<file path="src/rtl/sort_frame_loader.sv">
// Serial-to-parallel frame loader feeding the registered sorting network: packs
// NUM_INPUTS samples with positional index tags, then holds the frame for PIPE_DEPTH cycles.
module sort_frame_loader #(
   parameter int NUM_INPUTS    = 8,
   parameter int PIPE_DEPTH    = 6,
   parameter int NETWORK_WIDTH = 16,
   parameter int INDEX_WIDTH   = 3
) (
   input  logic                                clk,
   input  logic                                reset_n,
   input  logic [NETWORK_WIDTH-1:0]            in_data,
   input  logic                                in_valid,
   output logic                                in_ready,
   input  logic                                flush,
   output logic [NUM_INPUTS*NETWORK_WIDTH-1:0] net_data,
   output logic [NUM_INPUTS*INDEX_WIDTH-1:0]   net_index,
   output logic                                net_ready,
   output logic                                frame_done,
   output logic [15:0]                         frames_out
);

   localparam int SLOT_W = $clog2(NUM_INPUTS);
   localparam int HOLD_W = (PIPE_DEPTH > 1) ? $clog2(PIPE_DEPTH) : 1;

   generate
      if (INDEX_WIDTH < SLOT_W) begin : g_bad_index
         $error("INDEX_WIDTH too small to tag every slot");
      end
      if (PIPE_DEPTH < 1) begin : g_bad_depth
         $error("PIPE_DEPTH must be at least 1");
      end
   endgenerate

   typedef enum logic {FILL, HOLD} state_t;

   state_t                              state_q;
   logic [SLOT_W-1:0]                   slot_q;
   logic [HOLD_W-1:0]                   hold_q;
   logic [NUM_INPUTS*NETWORK_WIDTH-1:0] data_q;
   logic [NUM_INPUTS*INDEX_WIDTH-1:0]   index_q;
   logic                                ready_q;
   logic                                done_q;
   logic [15:0]                         frames_q;

   logic [SLOT_W-1:0] slot_d;
   logic [HOLD_W-1:0] hold_d;
   logic [15:0]       frames_d;
   logic              last_slot;
   logic              last_hold;

   assign slot_d    = slot_q + 1'b1;
   assign hold_d    = hold_q + 1'b1;
   assign frames_d  = frames_q + 16'd1;
   assign last_slot = (slot_q == SLOT_W'(NUM_INPUTS - 1));
   assign last_hold = (hold_q == HOLD_W'(PIPE_DEPTH - 1));

   always_ff @(posedge clk) begin
      if (!reset_n) begin
         state_q  <= FILL;
         slot_q   <= '0;
         hold_q   <= '0;
         data_q   <= '0;
         index_q  <= '0;
         ready_q  <= 1'b0;
         done_q   <= 1'b0;
         frames_q <= '0;
      end else begin
         done_q <= 1'b0;
         case (state_q)
            FILL: begin
               // flush outranks a transfer, including the one that would launch
               if (flush) begin
                  slot_q <= '0;
               end else if (in_valid) begin
                  for (int k = 0; k < NUM_INPUTS; k++) begin
                     if (slot_q == SLOT_W'(k)) begin
                        data_q[k*NETWORK_WIDTH +: NETWORK_WIDTH] <= in_data;
                        index_q[k*INDEX_WIDTH +: INDEX_WIDTH]    <= INDEX_WIDTH'(k);
                     end
                  end
                  if (last_slot) begin
                     slot_q  <= '0;
                     hold_q  <= '0;
                     ready_q <= 1'b1;
                     state_q <= HOLD;
                  end else begin
                     slot_q <= slot_d;
                  end
               end
            end
            HOLD: begin
               if (last_hold) begin
                  hold_q   <= '0;
                  ready_q  <= 1'b0;
                  done_q   <= 1'b1;
                  frames_q <= frames_d;
                  state_q  <= FILL;
               end else begin
                  hold_q <= hold_d;
               end
            end
            default: state_q <= FILL;
         endcase
      end
   end

   assign in_ready   = (state_q == FILL);
   assign net_data   = data_q;
   assign net_index  = index_q;
   assign net_ready  = ready_q;
   assign frame_done = done_q;
   assign frames_out = frames_q;

endmodule
</file>
<file path="config.mk">
export PLATFORM = ihp-sg13g2
export DESIGN_NAME = sort_frame_loader
export DESIGN_NICKNAME = d
export VERILOG_FILES = /design/src/rtl/sort_frame_loader.sv
export SDC_FILE = /design/constraint.sdc
export NUM_CORES = 1
export LEC_CHECK = 0
export ABC_CLOCK_PERIOD_IN_PS = 1700
export BUFFER_PORTS_ARGS = -buffer_cell sg13g2_buf_2
export CELL_PAD_IN_SITES_DETAIL_PLACEMENT = 0
export CELL_PAD_IN_SITES_GLOBAL_PLACEMENT = 1
export CORE_MARGIN = 24
export CORE_UTILIZATION = 44
export DETAILED_ROUTE_END_ITERATION = 8
export PLACE_DENSITY = 0.82
export SETUP_SLACK_MARGIN = 0.1
export SLEW_MARGIN = 20
export SYNTH_ARGS = -nofsm -noshare
export SYNTH_HDL_FRONTEND = slang
export SYNTH_SLANG_ARGS = --single-unit
</file>
<file path="constraint.sdc">
create_clock -name clk -period 1.7 [get_ports clk]
set_input_delay 0.51 -clock clk [delete_from_list [all_inputs] [get_ports clk]]
set_output_delay 0.51 -clock clk [all_outputs]
set_load 0.05 [all_outputs]
</file>
After elaboration in Yosys (flattened, before gate mapping) --
Index checks and enable logic that the tools add are counted.
Word-level totals: register bits 160, input port bits 20, output and inout bits 171, logic and storage cells 72
Operators by class: add/subtract/negate cells 3, equality and inequality tests 12, muxes and demuxes 19, bitwise gates (word level) 2, reduce and logical (&&, ||, !) cells 15
Operators with widths (count):
- AND reduction 4 bit | 9
- 2-to-1 mux 3 bit | 7
- adder 16 x 1 -> 16 bit (second input constant) | 1
- == test 3 bit (second input constant) | 5
- 2-to-1 mux 1 bit | 9
- adder 3 x 1 -> 3 bit (second input constant) | 2
- == test 3 x 2 -> 1 bit (second input constant) | 2
- case mux 3 bit (2 select lines) | 1
- AND reduction 2 bit | 3
- != test 2 x 1 -> 1 bit (second input constant) | 2
- != test 2 bit (second input constant) | 2
- case mux 1 bit (2 select lines) | 2
- == test 3 x 1 -> 1 bit (second input constant) | 1
- logical NOT 3 bit | 1
- AND reduction 3 bit | 1
- NOT 1 bit | 2
- nonzero test 2 bit | 1

Longest topological paths before layout --
Gate-level depths: netlist of the first run.
depth in word-level cells 5, gate-level depth with buffers 8, mapped depth without buffers 4

Least setup slack after synthesis of the first run --
No wires, ideal clock.
kind input-to-reg, start in flush, end reg data_q[123], in the netlist net_data[123], setup time 126 ps, arrival 1243 ps, required time 1574 ps, slack 331 ps, cell stages on the path 5, path buffers 2, cell sequence buf_2 nor4_2 buf_8 nand2b_1 a21oi_1
Between the ends: cells in the longest elaborated chain, start to end 2
Ends and longest elaborated chain:
- start, declared | RTL line 14 | input logic flush,
- NOT 1 bit (no source line)
- AND reduction 4 bit (no source line)
- end signal, assigned by index | RTL line 77 | data_q[k*NETWORK_WIDTH +: NETWORK_WIDTH] <= in_data;
- end, declared | RTL line 39 | logic [NUM_INPUTS*NETWORK_WIDTH-1:0] data_q;
Every way passes these cells. A chain may end at the register's enable or synchronous reset.

Worst setup path in the final report of the first run --
start reg state_q, end reg data_q[35], in the netlist net_data[35]
Between the ends: cells in the longest elaborated chain, start to end 2
Ends and longest elaborated chain:
- start, declared | RTL line 36 | state_t state_q;
- start signal, assigned | RTL line 59 | state_q <= FILL;
- start signal, assigned | RTL line 85 | state_q <= HOLD;
- start signal, assigned | RTL line 97 | state_q <= FILL;
- NOT 1 bit (no source line)
- AND reduction 4 bit (no source line)
Every way passes these cells.

==> results of run 1 <==
[layer usage]
| layer | vias up | GRT usage (%) |
|---|---|---|
| Metal2 | 2469 | 19.0 |
| Metal3 | 31 | 13.9 |
| Metal5 | - | 0 |
| Metal1 | 3050 | - |
| Metal4 | 0 | 0 |
[tightest hold or removal path, delay by kind of cell, from the launching register on]
family	cells	cell delay (ps)
flip-flops	1	180
buffers and inverters	1	30
AO/OA/AOI/OAI	1	50
[per-stage QoR]
| step | setup slack (ps) | hold slack [ps] | TNS, ps |
|---|---|---|---|
| floorplan | 331 | 298 | 0 |
| global placement | 137 | 284 | 0 |
| detailed placement | -33.3 | 287 | -171 |
| CTS | 269 | 300 | 0 |
| global route | 143 | 315 | 0 |
| finish | 226 | 298 | 0 |
[final timing paths]
path | from | end | slack, ps | cells past startpoint
hold / removal | net_index[14] | net_index[14] | 300 | 2
hold reg to reg | net_index[14] | net_index[14] | 300 | 2
setup / recovery | state_q | net_data[35] | 230 | 7
setup reg to reg | state_q | net_data[35] | 230 | 7
[placed cells by master, fill, tap and decap left out]
cell / Yosys / final
nand2_1: 89 / 89
nand3_1: 5 / 5
nand4_1: 6 / 6
and4_1: 2 / 2
nand2b_2: 1 / 1
nand3b_1: 1 / 1
buf_8: 30 / 36
tiehi: 1 / 160
or3_2: 1 / 1
nor4_2: 4 / 4
a21oi_2: 16 / 16
mux2_1: 49 / 49
buf_16: 0 / 16
and3_1: 3 / 3
or3_1: 7 / 7
buf_2: 5 / 189
nand2b_1: 83 / 83
o21ai_1: 18 / 18
xor2_1: 3 / 3
or4_1: 4 / 4
and2_1: 52 / 52
tielo: 1 / 12
nor2b_1: 3 / 3
nor2_1: 19 / 19
a21oi_1: 83 / 83
buf_1: 41 / 52
nor3_1: 3 / 3
buf_4: 6 / 5
xnor2_1: 3 / 3
dfrbpq_1: 160 / 160
inv_1: 13 / 13
[cells by family after synthesis]
family          after synthesis  synth area share (%)
other cells                   2                 0.106
flops                       160                  57.2
compound gates              117                  8.38
mux                          49                  6.49
xor+xnor                      6                 0.636
buf+inv                      95                  8.82
simple gates                283                  18.4
[flip-flops by register name (all words and copies together), names as in the netlist]
register and cells:
net_ready 1, frame_done 1, net_data 128, hold_q 3
slot_q 3, net_index 7, frames_out 16, state_q 1
[final cells by class]
type,count,area [um2]
timing repair buffer,249,2240
multi-input combinational,455,4640
tie,172,1250
clock buffer,49,1500
inverter,13,70.8
sequential,160,7840
fill,1662,13100
[power groups by stage]
stage / clock network (uW) / registers (uW) / logic (uW)
3_3_place_gp: 0 / 5180 / 298
4_1_cts: 4080 / 5140 / 300
3_5_place_dp: 0 / 5180 / 299
5_1_grt: 4250 / 5140 / 335
2_1_floorplan: 0 / 5220 / 196
6_report: 4040 / 5140 / 299
==> flow_summary_export.csv, run 1 <==
group,metric,value,unit
synth,yosysTopAreaCell,"dfrbpq_1",
synth,ys.flop_type,"dfrbpq_1",
placement,port_buffers,178,
synth,ys_warn_count,1,
synth,netlist-cell-type-count,30,
floorplanning,die_h,224,um
floorplanning,io_pins,191,
setup_path,critPathRequiredTime,1940,ps
floorplanning,start_util,44.7,%
placement,dp_hpwl,23400,um
clock_network,insertion_delay,370,ps
timing,finalSetupViolCount,0,
grt,grt_pass1_wl,45300,um
placement,place_area,0.0160,mm2
grt,grt_max_degree,17,
floorplanning,row_count,46,
clock_network,cts_tree,"done",
clock_network,cts_setup_buffers,0,
setup_path,arrival,1720,ps
setup_path,max_stage_delay,300,ps
clock_network,cts.sinks,160,
clock_network,cts_buffer_depth,3,
synth,synth_top_area_share,57.2,%
floorplanning,die_area,0.0504,mm2
layout,diodes,0,
detailed_routing,viasPerCell,5.05,
setup_path,crit_type,"flop to flop",
timing,grt_setup_unrepaired,"no",
timing,final.setup_skew,4.51,ps
min_path,hold_class,"flop to flop",
detailed_routing,vias,5550,
setup_path,worst_setup_path_start_kind,"flop",
detailed_routing,first_iter_violations,189,
status,outcome,"finished with violations",
clock_network,clockRootBuffer,"buf_8",
setup_path,crit_fanout,8,
synth,netlist_top_cells_area,"dfrbpq_1, mux2_1, a21oi_1",
synth,yosys_register_bits,160,
grt,grt.overflow.total,0,
grt,antenna_found_initial,0,
pwr,p_leak,0.918,uW
clock_network,post_cts_resized,0,
grt,grt_pass1_vias,5976,
timing,finalMaxSlewViolations,0,
setup_path,cpLargestDelayFamily,"simple AND/OR/NAND/NOR gates",
setup_path,crit_top_cell,"buf_1",
synth,syn-mean-instance-area,19.2,um2
clock_network,h-tree-depth,5,
pwr,cellPowerDensity,541,mW/mm2
grt,grt_util_all_layers,8.10,%
timing,min_period,1470,ps
layout,final_util,57.3,%
pwr,intPower,7990,uW
layout,nNetsFinal,1120,
floorplanning,core,0.0306,mm2
setup_path,slowest_stage,"nor4_2",
detailed_routing,metal4_length,314,um
pwr,seqPwrFrac,54.2,%
floorplanning,die_w,224,um
layout,final_cell_area,0.0175,mm2
timing,max_freq,0.678,GHz
layout,drive_gt1_share,24.4,%
pwr,peakVddDrop,14400,uV
detailed_routing,drcViolationCount,0,
setup_path,critPathCaptureType,"flop",
pwr,finalPower,9480,uW
placement,gp_congestion,0.563,
detailed_routing,metal2Wirelength,15900,um
timing,drv_fanout,1,
clock_network,cts_inserted_buffers,49,
timing,relSlewSlack,86.9,%
detailed_routing,wl_metal3,14500,um
detailed_routing,first_pass_iters,4,
layout,final_cell_count_no_fill,1098,
detailed_routing,drt.antenna.violating_nets,0,
setup_path,worst-path-buf-inv,3,
synth,synth_cells,712,
synth,synth.most_common_cell,"dfrbpq_1",
floorplanning,tapCellCount,0,
clock_network,postCtsHoldBufs,0,
synth,syn_area,0.0137,mm2
timing,timing.final.crit_share,86.7,%
setup_path,worstPathCellList,"nand2b_2 -> buf_1 -> nor4_2 -> buf_4 -> buf_1 -> nand2b_1 -> a21oi_1",
detailed_routing,routed.top_layer,"Metal4",
pwr,sw_frac_of_total,15.7,%
detailed_routing,wl_per_cell,28.0,um
pwr,pwr-share-comb,3.2,%
detailed_routing,routed_wl,30700,um
clock_network,path_clk_slew,30,ps
layout,area_delta_synth_final,28.0,%
synth,synth_commonest_cells,"dfrbpq_1, nand2_1, a21oi_1, nand2b_1, and2_1",
pwr,p_switching,1490,uW
synth,synth_seq_area_share,57.2,%
job,cap_violations,0,
placement,dp_cells,1049,
timing,tightest_slew,329,ps
pwr,clkPwrFrac,42.6,%
status,violations,"fanout limit",
timing,hold_violations,0,
No activity file was read; power rests on OpenSTA's default activity.
==> run 2, diff against run 1 <==
--- a/config.mk
+++ b/config.mk
@@ -12,6 +12,7 @@
 export CORE_MARGIN = 24
 export CORE_UTILIZATION = 44
 export DETAILED_ROUTE_END_ITERATION = 8
+export GPL_TIMING_DRIVEN = 0
 export PLACE_DENSITY = 0.82
 export SETUP_SLACK_MARGIN = 0.1
 export SLEW_MARGIN = 20
==> run 2 against run 1 <==
- the flow still finishes with violations (fanout limit)
- critical path depth grew 2
- power grew 0.42%
- register-to-register slack gained 20 ps
- combinational power grew 16%
- largest power group unchanged
==> flow_summary_export.csv, run 2 (synthesis results as in run 1) <==
group,metric,value,unit
status,outcome,"finished with violations",
status,violations,"fanout limit",
detailed_routing,first_iter_violations,245,
timing,drv_fanout,1,
placement,dp_hpwl,25200,um
min_path,min_from,"net_index[14]",
clock_network,cts_inserted_buffers,49,
pwr,p_switching,1500,uW
setup_path,worst-r2r-setup-slack,240,ps
floorplanning,die_area,0.0504,mm2
placement,gp_congestion,0.555,
setup_path,crit_type,"flop to flop",
timing,grt_setup_unrepaired,"no",
setup_path,r2r-start,"state_q",
setup_path,worst-path-buf-inv,5,
job,cap_violations,0,
floorplanning,tapCellCount,0,
layout,diodes,0,
layout,nNetsFinal,1159,
clock_network,cts_buffer_depth,3,
clock_network,clockRootBuffer,"buf_8",
setup_path,cpLargestDelayFamily,"buffers and inverters",
floorplanning,core,0.0306,mm2
grt,grt.overflow.total,0,
setup_path,cp-startpoint,"state_q",
timing,finalWorstSetupSlack,241,ps
pwr,pwr-share-comb,3.6,%
timing,min_period,1460,ps
setup_path,crit_fanout,8,
min_path,hold_class,"flop to flop",
setup_path,endpoint,"frames_out[7]",
pwr,intPower,8020,uW
floorplanning,start_util,44.7,%
setup_path,slowest_stage,"or4_1",
timing,final.setup_skew,2.90,ps
setup_path,arrival,1710,ps
clock_network,cts.sinks,160,
pwr,peakVddDrop,6390,uV
floorplanning,row_count,46,
layout,register_area,0.00784,mm2
timing,whs,293,ps
pwr,p_leak,0.892,uW
setup_path,critPathCaptureType,"flop",
detailed_routing,vias,5783,
detailed_routing,first_pass_iters,4,
layout,drive_gt1_share,24.5,%
detailed_routing,wl_per_cell,28.9,um
layout,nFillCells,1631,
detailed_routing,drcViolationCount,0,
grt,grt_pass1_vias,6156,
timing,max_freq,0.685,GHz
pwr,clkPwrFrac,42.4,%
grt,antenna_found_initial,0,
layout,largest_register_ffs,128,
placement,port_buffers,161,
floorplanning,die_w,224,um
pwr,sw_frac_of_total,15.7,%
pwr,seqPwrFrac,54.0,%
clock_network,postCtsHoldBufs,0,
timing,finalMaxSlewViolations,0,
layout,final_common_cell,"buf_2",
timing,hold_violations,0,
clock_network,cts_tree,"done",
layout,multi_input_area,0.00464,mm2
detailed_routing,drt.antenna.violating_nets,0,
grt,grt_util_all_layers,8.64,%
clock_network,insertion_delay,370,ps
setup_path,worst-path-stages,9,
pwr,cellPowerDensity,520,mW/mm2
timing,finalSetupViolCount,0,
floorplanning,io_pins,191,
clock_network,path_clk_slew,30,ps
layout,area_delta_synth_final,33.5,%
setup_path,max_stage_delay,220,ps
timing,relSlewSlack,88.3,%
layout,final_util,59.7,%
clock_network,h-tree-depth,5,
setup_path,critPathRequiredTime,1950,ps
placement,pre_cts_slack,-415,ps
grt,grt_pass1_wl,47900,um
setup_path,worstPathCellList,"buf_8 -> nand2_1 -> or4_1 -> buf_2 -> buf_1 -> buf_2 -> buf_1 -> o21ai_1 -> a21oi_1",
floorplanning,die_h,224,um
grt,grt_max_degree,17,
layout,final_cell_mix,"buf_2, dfrbpq_1, tiehi, nand2_1",
setup_path,r2r_cells,9,
detailed_routing,routed_wl,32900,um
setup_path,worst_setup_path_start_kind,"flop",
detailed_routing,viasPerCell,5.09,
timing,timing.final.crit_share,85.8,%
setup_path,timing.rr.end,"frames_out[7]",
timing,tightest_slew,295,ps
[run 2: cell types whose count changed in the layout (fill, tap and decap cells not counted)]
cell and change:
buf_8 +31, buf_1 +29, buf_2 -22, buf_4 +1
[run 2: final cells by class]
cell class	count	share of cell area, %
Inverter	13	0.387
Multi-Input combinational cell	455	25.4
Buffer	82	6.22
Timing Repair Buffer	206	10.1
Sequential cell	160	42.8
Clock buffer	49	8.22
Tie cell	172	6.82
[run 2: worst min path at each step]
stage	end	cells past startpoint	slack, ps
detailed placement	net_index[14]	2	290
floorplan	hold_q[1]	2	300
CTS	net_data[39]	2	300
global placement	net_index[14]	2	280
finish	net_index[14]	2	290
global route	net_data[114]	3	310
[run 2: metal layers]
layer   wire, um  GRT usage (%)  vias up  part of all wire, %
Metal5         0              0        -                    0
Metal4       334              0        0                  1.0
Metal3     15600           14.6       55                   47
Metal2     17000           20.5     2591                   52
Metal1         -              -     3137                    -
[run 2: worst reg2reg max path: cells and delay by family, from the launching register on]
kind | cells | stage delay, ps
simple gates | 2 | 320
flops | 1 | 190
buf+inv | 5 | 590
compound gates | 2 | 230
[run 2: power by group through the flow]
stage	clock network, uW	registers (uW)	logic (uW)
final	4030	5140	346
after detailed placement	0	5180	342
after floorplan	0	5220	196
after global placement	0	5180	328
after global routing	4240	5140	382
after CTS	4070	5140	342
[run 2: per-stage QoR]
step                power, uW  cell area, um2  TNS (ps)  instances
floorplan                5420           14900         0        882
global placement         5510           16400      -295       1043
detailed placement       5520           16700    -17910       1081
CTS                      9550           18200         0       1133
global route             9760           18300         0       1137
finish                   9520           18300         0       1137
[run 2: what timing repair did]
action / 4_1_cts / 5_1_grt
gates resized for setup: 0 / 0
pin swaps: 1 / 3
setup buffers: 3 / 4
setup endpoints to repair: 15 / 38
==> run 3, diff against run 2 <==
--- a/config.mk
+++ b/config.mk
@@ -5,12 +5,13 @@
 export SDC_FILE = /design/constraint.sdc
 export NUM_CORES = 1
 export LEC_CHECK = 0
+export ABC_AREA = 1
 export ABC_CLOCK_PERIOD_IN_PS = 1700
 export BUFFER_PORTS_ARGS = -buffer_cell sg13g2_buf_2
 export CELL_PAD_IN_SITES_DETAIL_PLACEMENT = 0
 export CELL_PAD_IN_SITES_GLOBAL_PLACEMENT = 1
 export CORE_MARGIN = 24
-export CORE_UTILIZATION = 44
+export CORE_UTILIZATION = 42
 export DETAILED_ROUTE_END_ITERATION = 8
 export GPL_TIMING_DRIVEN = 0
 export PLACE_DENSITY = 0.82
==> run 3 against run 2 <==
- power rose by 2.4%
- clock-buffer cell count is the same
- sequential power increased by 1%
- clock skew rose by 1.7 ps
- synthesized cell count up 6.9%
- first-iteration DRC count is 17% higher
- cell area is 5.6% lower
- critical path depth rose by 1
- the run still ends with fanout limit unresolved
- maximum frequency decreased by 4.2%
- critical path type unchanged
- clock power is essentially flat
- cell count increased by 6.0%
==> flow_summary_export.csv, run 3 <==
group,metric,value,unit
synth,ys_warn_count,1,
floorplanning,start_util,42.7,%
setup_path,crit_fanout,6,
clock_network,clockRootBuffer,"buf_8",
setup_path,slowest_stage,"dfrbpq_2",
setup_path,worst-path-buf-inv,1,
clock_network,postCtsHoldBufs,0,
min_path,min_from,"net_data[9]",
setup_path,worstPathCellList,"buf_8 -> nand2_2 -> nor2_2 -> nand3_1 -> nor3_2 -> nand4_1 -> nor3_2 -> nand3_1 -> nand2b_2 -> nor2b_2",
pwr,p_switching,1670,uW
layout,nNetsFinal,1227,
setup_path,r2r_cells,10,
synth,synth_compound_area_share,20.0,%
synth,synth_comb_area_leader,"compound AO/OA/AOI/OAI gates",
timing,min_period,1520,ps
setup_path,timing.rr.end,"frames_out[15]",
floorplanning,row_count,45,
pwr,peakVddDrop,14100,uV
timing,grt_setup_unrepaired,"yes",
status,violations,"fanout limit",
clock_network,insertion_delay,370,ps
layout,largest_register_ffs,128,
timing,max_freq,0.656,GHz
grt,grt_max_degree,17,
timing,hold_violations,0,
layout,drive_gt1_share,20.0,%
placement,dp_hpwl,25300,um
layout,final_cell_mix,"buf_2, tiehi, dfrbpq_1, inv_1, a21oi_1",
synth,ys.flop_type,"dfrbpq_1",
layout,final_util,58.8,%
timing,relSlewSlack,83.7,%
setup_path,worst-r2r-setup-slack,180,ps
detailed_routing,vias,6058,
detailed_routing,drcViolationCount,0,
synth,synth-xor-area-share,0.116,%
timing,drv_fanout,1,
floorplanning,tapCellCount,0,
min_path,hold_depth,2,
setup_path,worst_setup_path_start_kind,"flop",
detailed_routing,wl_per_cell,27.5,um
grt,grt.overflow.total,0,
synth,netlist-cell-type-count,25,
synth,synth_commonest_cells,"dfrbpq_1, inv_1, a21oi_1, o21ai_1, buf_1",
placement,gp_congestion,0.561,
synth,synth_cells,761,
placement,place_area,0.0156,mm2
layout,final_common_cell,"buf_2",
synth,synth-simple-area-share,5.50,%
pwr,intPower,8080,uW
detailed_routing,viasPerCell,5.03,
synth,syn_area,0.0126,mm2
pwr,cellPowerDensity,564,mW/mm2
floorplanning,io_pins,191,
layout,diodes,0,
detailed_routing,first_iter_violations,287,
placement,port_buffers,161,
clock_network,cts.sinks,160,
grt,grt_util_all_layers,9.01,%
min_path,min_to,"net_data[9]",
min_path,hold_class,"flop to flop",
floorplanning,core,0.0294,mm2
synth,yosys_register_bits,160,
setup_path,arrival,1780,ps
clock_network,cts_inserted_buffers,49,
detailed_routing,first_pass_iters,4,
timing,finalMaxSlewViolations,0,
layout,final_cell_count_no_fill,1205,
status,outcome,"finished with violations",
clock_network,path_clk_slew,30,ps
synth,synth_seq_area_share,62.4,%
clock_network,cts_tree,"done",
timing,final.setup_skew,4.64,ps
detailed_routing,drt.antenna.violating_nets,0,
pwr,seqPwrFrac,53.4,%
setup_path,critPathCaptureType,"flop",
layout,area_delta_synth_final,37.5,%
timing,tightest_slew,408,ps
clock_network,h-tree-depth,5,
pwr,pwr-share-comb,5.0,%
floorplanning,die_h,221,um
pwr,sw_frac_of_total,17.1,%
timing,finalSetupViolCount,0,
layout,final_cell_area,0.0173,mm2
setup_path,critPathRequiredTime,1950,ps
grt,antenna_found_initial,0,
floorplanning,die_area,0.0488,mm2
grt,grt_pass1_wl,47600,um
synth,synth.most_common_cell,"dfrbpq_1",
synth,synth.area.mux_share,0,%
setup_path,crit_type,"flop to flop",
pwr,finalPower,9750,uW
synth,netlist_top_cells_area,"dfrbpq_1, a21oi_1, o21ai_1",
pwr,p_leak,0.852,uW
floorplanning,die_w,221,um
setup_path,worst-path-stages,10,
setup_path,max_stage_delay,190,ps
pwr,clkPwrFrac,41.6,%
synth,synth_top_area_share,62.4,%
placement,dp_cells,1134,
grt,grt_pass1_vias,6169,
synth,syn-mean-instance-area,16.5,um2
synth,yosysTopAreaCell,"dfrbpq_1",
detailed_routing,routed_wl,33200,um
job,cap_violations,0,
timing,timing.final.crit_share,89.6,%
clock_network,cts_buffer_depth,3,
setup_path,r2r-start,"state_q",
setup_path,cpLargestDelayFamily,"simple AND/OR/NAND/NOR gates",
## run 3: cell types whose count changed in the layout (fill, tap and decap cells not counted), sizes merged, moves of 8 or more
cell    change
or3         -8
mux2       -49
nor3       +14
nor2        +8
and2       -50
buf        +22
nand2b     -83
a21oi      +42
nand2      -73
inv       +144
o21ai     +115
## run 3: final cells by class
| cell class | count | area (um2) |
|---|---|---|
| Timing Repair Buffer | 225 | 1960 |
| Buffer | 85 | 639 |
| Multi-Input combinational cell | 357 | 3220 |
| Clock buffer | 49 | 1500 |
| Inverter | 157 | 860 |
| Tie cell | 172 | 1250 |
| Fill cell | 1628 | 12100 |
| Sequential cell | 160 | 7840 |
## run 3: routing by layer
| metal | up-vias | wire length [um] | global-route usage [%] |
|---|---|---|---|
| Metal4 | 0 | 443 | 0 |
| Metal2 | 2737 | 17100 | 21.5 |
| Metal3 | 70 | 15700 | 15.2 |
| Metal1 | 3251 | - | - |
| Metal5 | - | 0 | 0 |
## run 3: cells by family after synthesis
group | count (synthesis)
buffers and inverters | 242
DFF | 160
xor gates and xnor gates | 1
other | 2
and+or+nand+nor | 80
AOI/OAI and AO/OA | 276
## run 3: repair_timing
action	4_1_cts	5_1_grt
setup buffers	2	20
pin swaps	2	7
gates resized for setup	3	20
hold endpoints to repair	0	0
gates cloned	0	0
endpoints found under the setup margin	56	111
## run 3: how the worst max path moves through the flow
stage / end / startpoint
5_1_grt: frames_out[6] / state_q
6_report: frames_out[15] / state_q
3_3_place_gp: net_data[63] / flush
2_1_floorplan: net_data[58] / in_valid
4_1_cts: net_data[68] / state_q
3_5_place_dp: net_data[54] / flush
## run 3: worst min-delay path, cell delays in order, from the launching register on
cell	delay [ps]
dfrbpq_1	170
inv_1	30
a21oi_1	50
## run 3: power groups by stage
stage	sequential [uW]	clock [uW]	combinational [uW]
floorplan	5350	0	212
global placement	5250	0	462
detailed placement	5250	0	482
CTS	5210	4080	483
global route	5210	4260	539
finish	5210	4050	489
## run 3: metrics by stage
step                hold WS (ps)  worst slack (ps)  TNS [ps]
finish                       282               176         0
global route                 294              30.0         0
CTS                          286               105         0
detailed placement           278              -325    -29060
global placement             275              -189    -14740
floorplan                    291               160         0
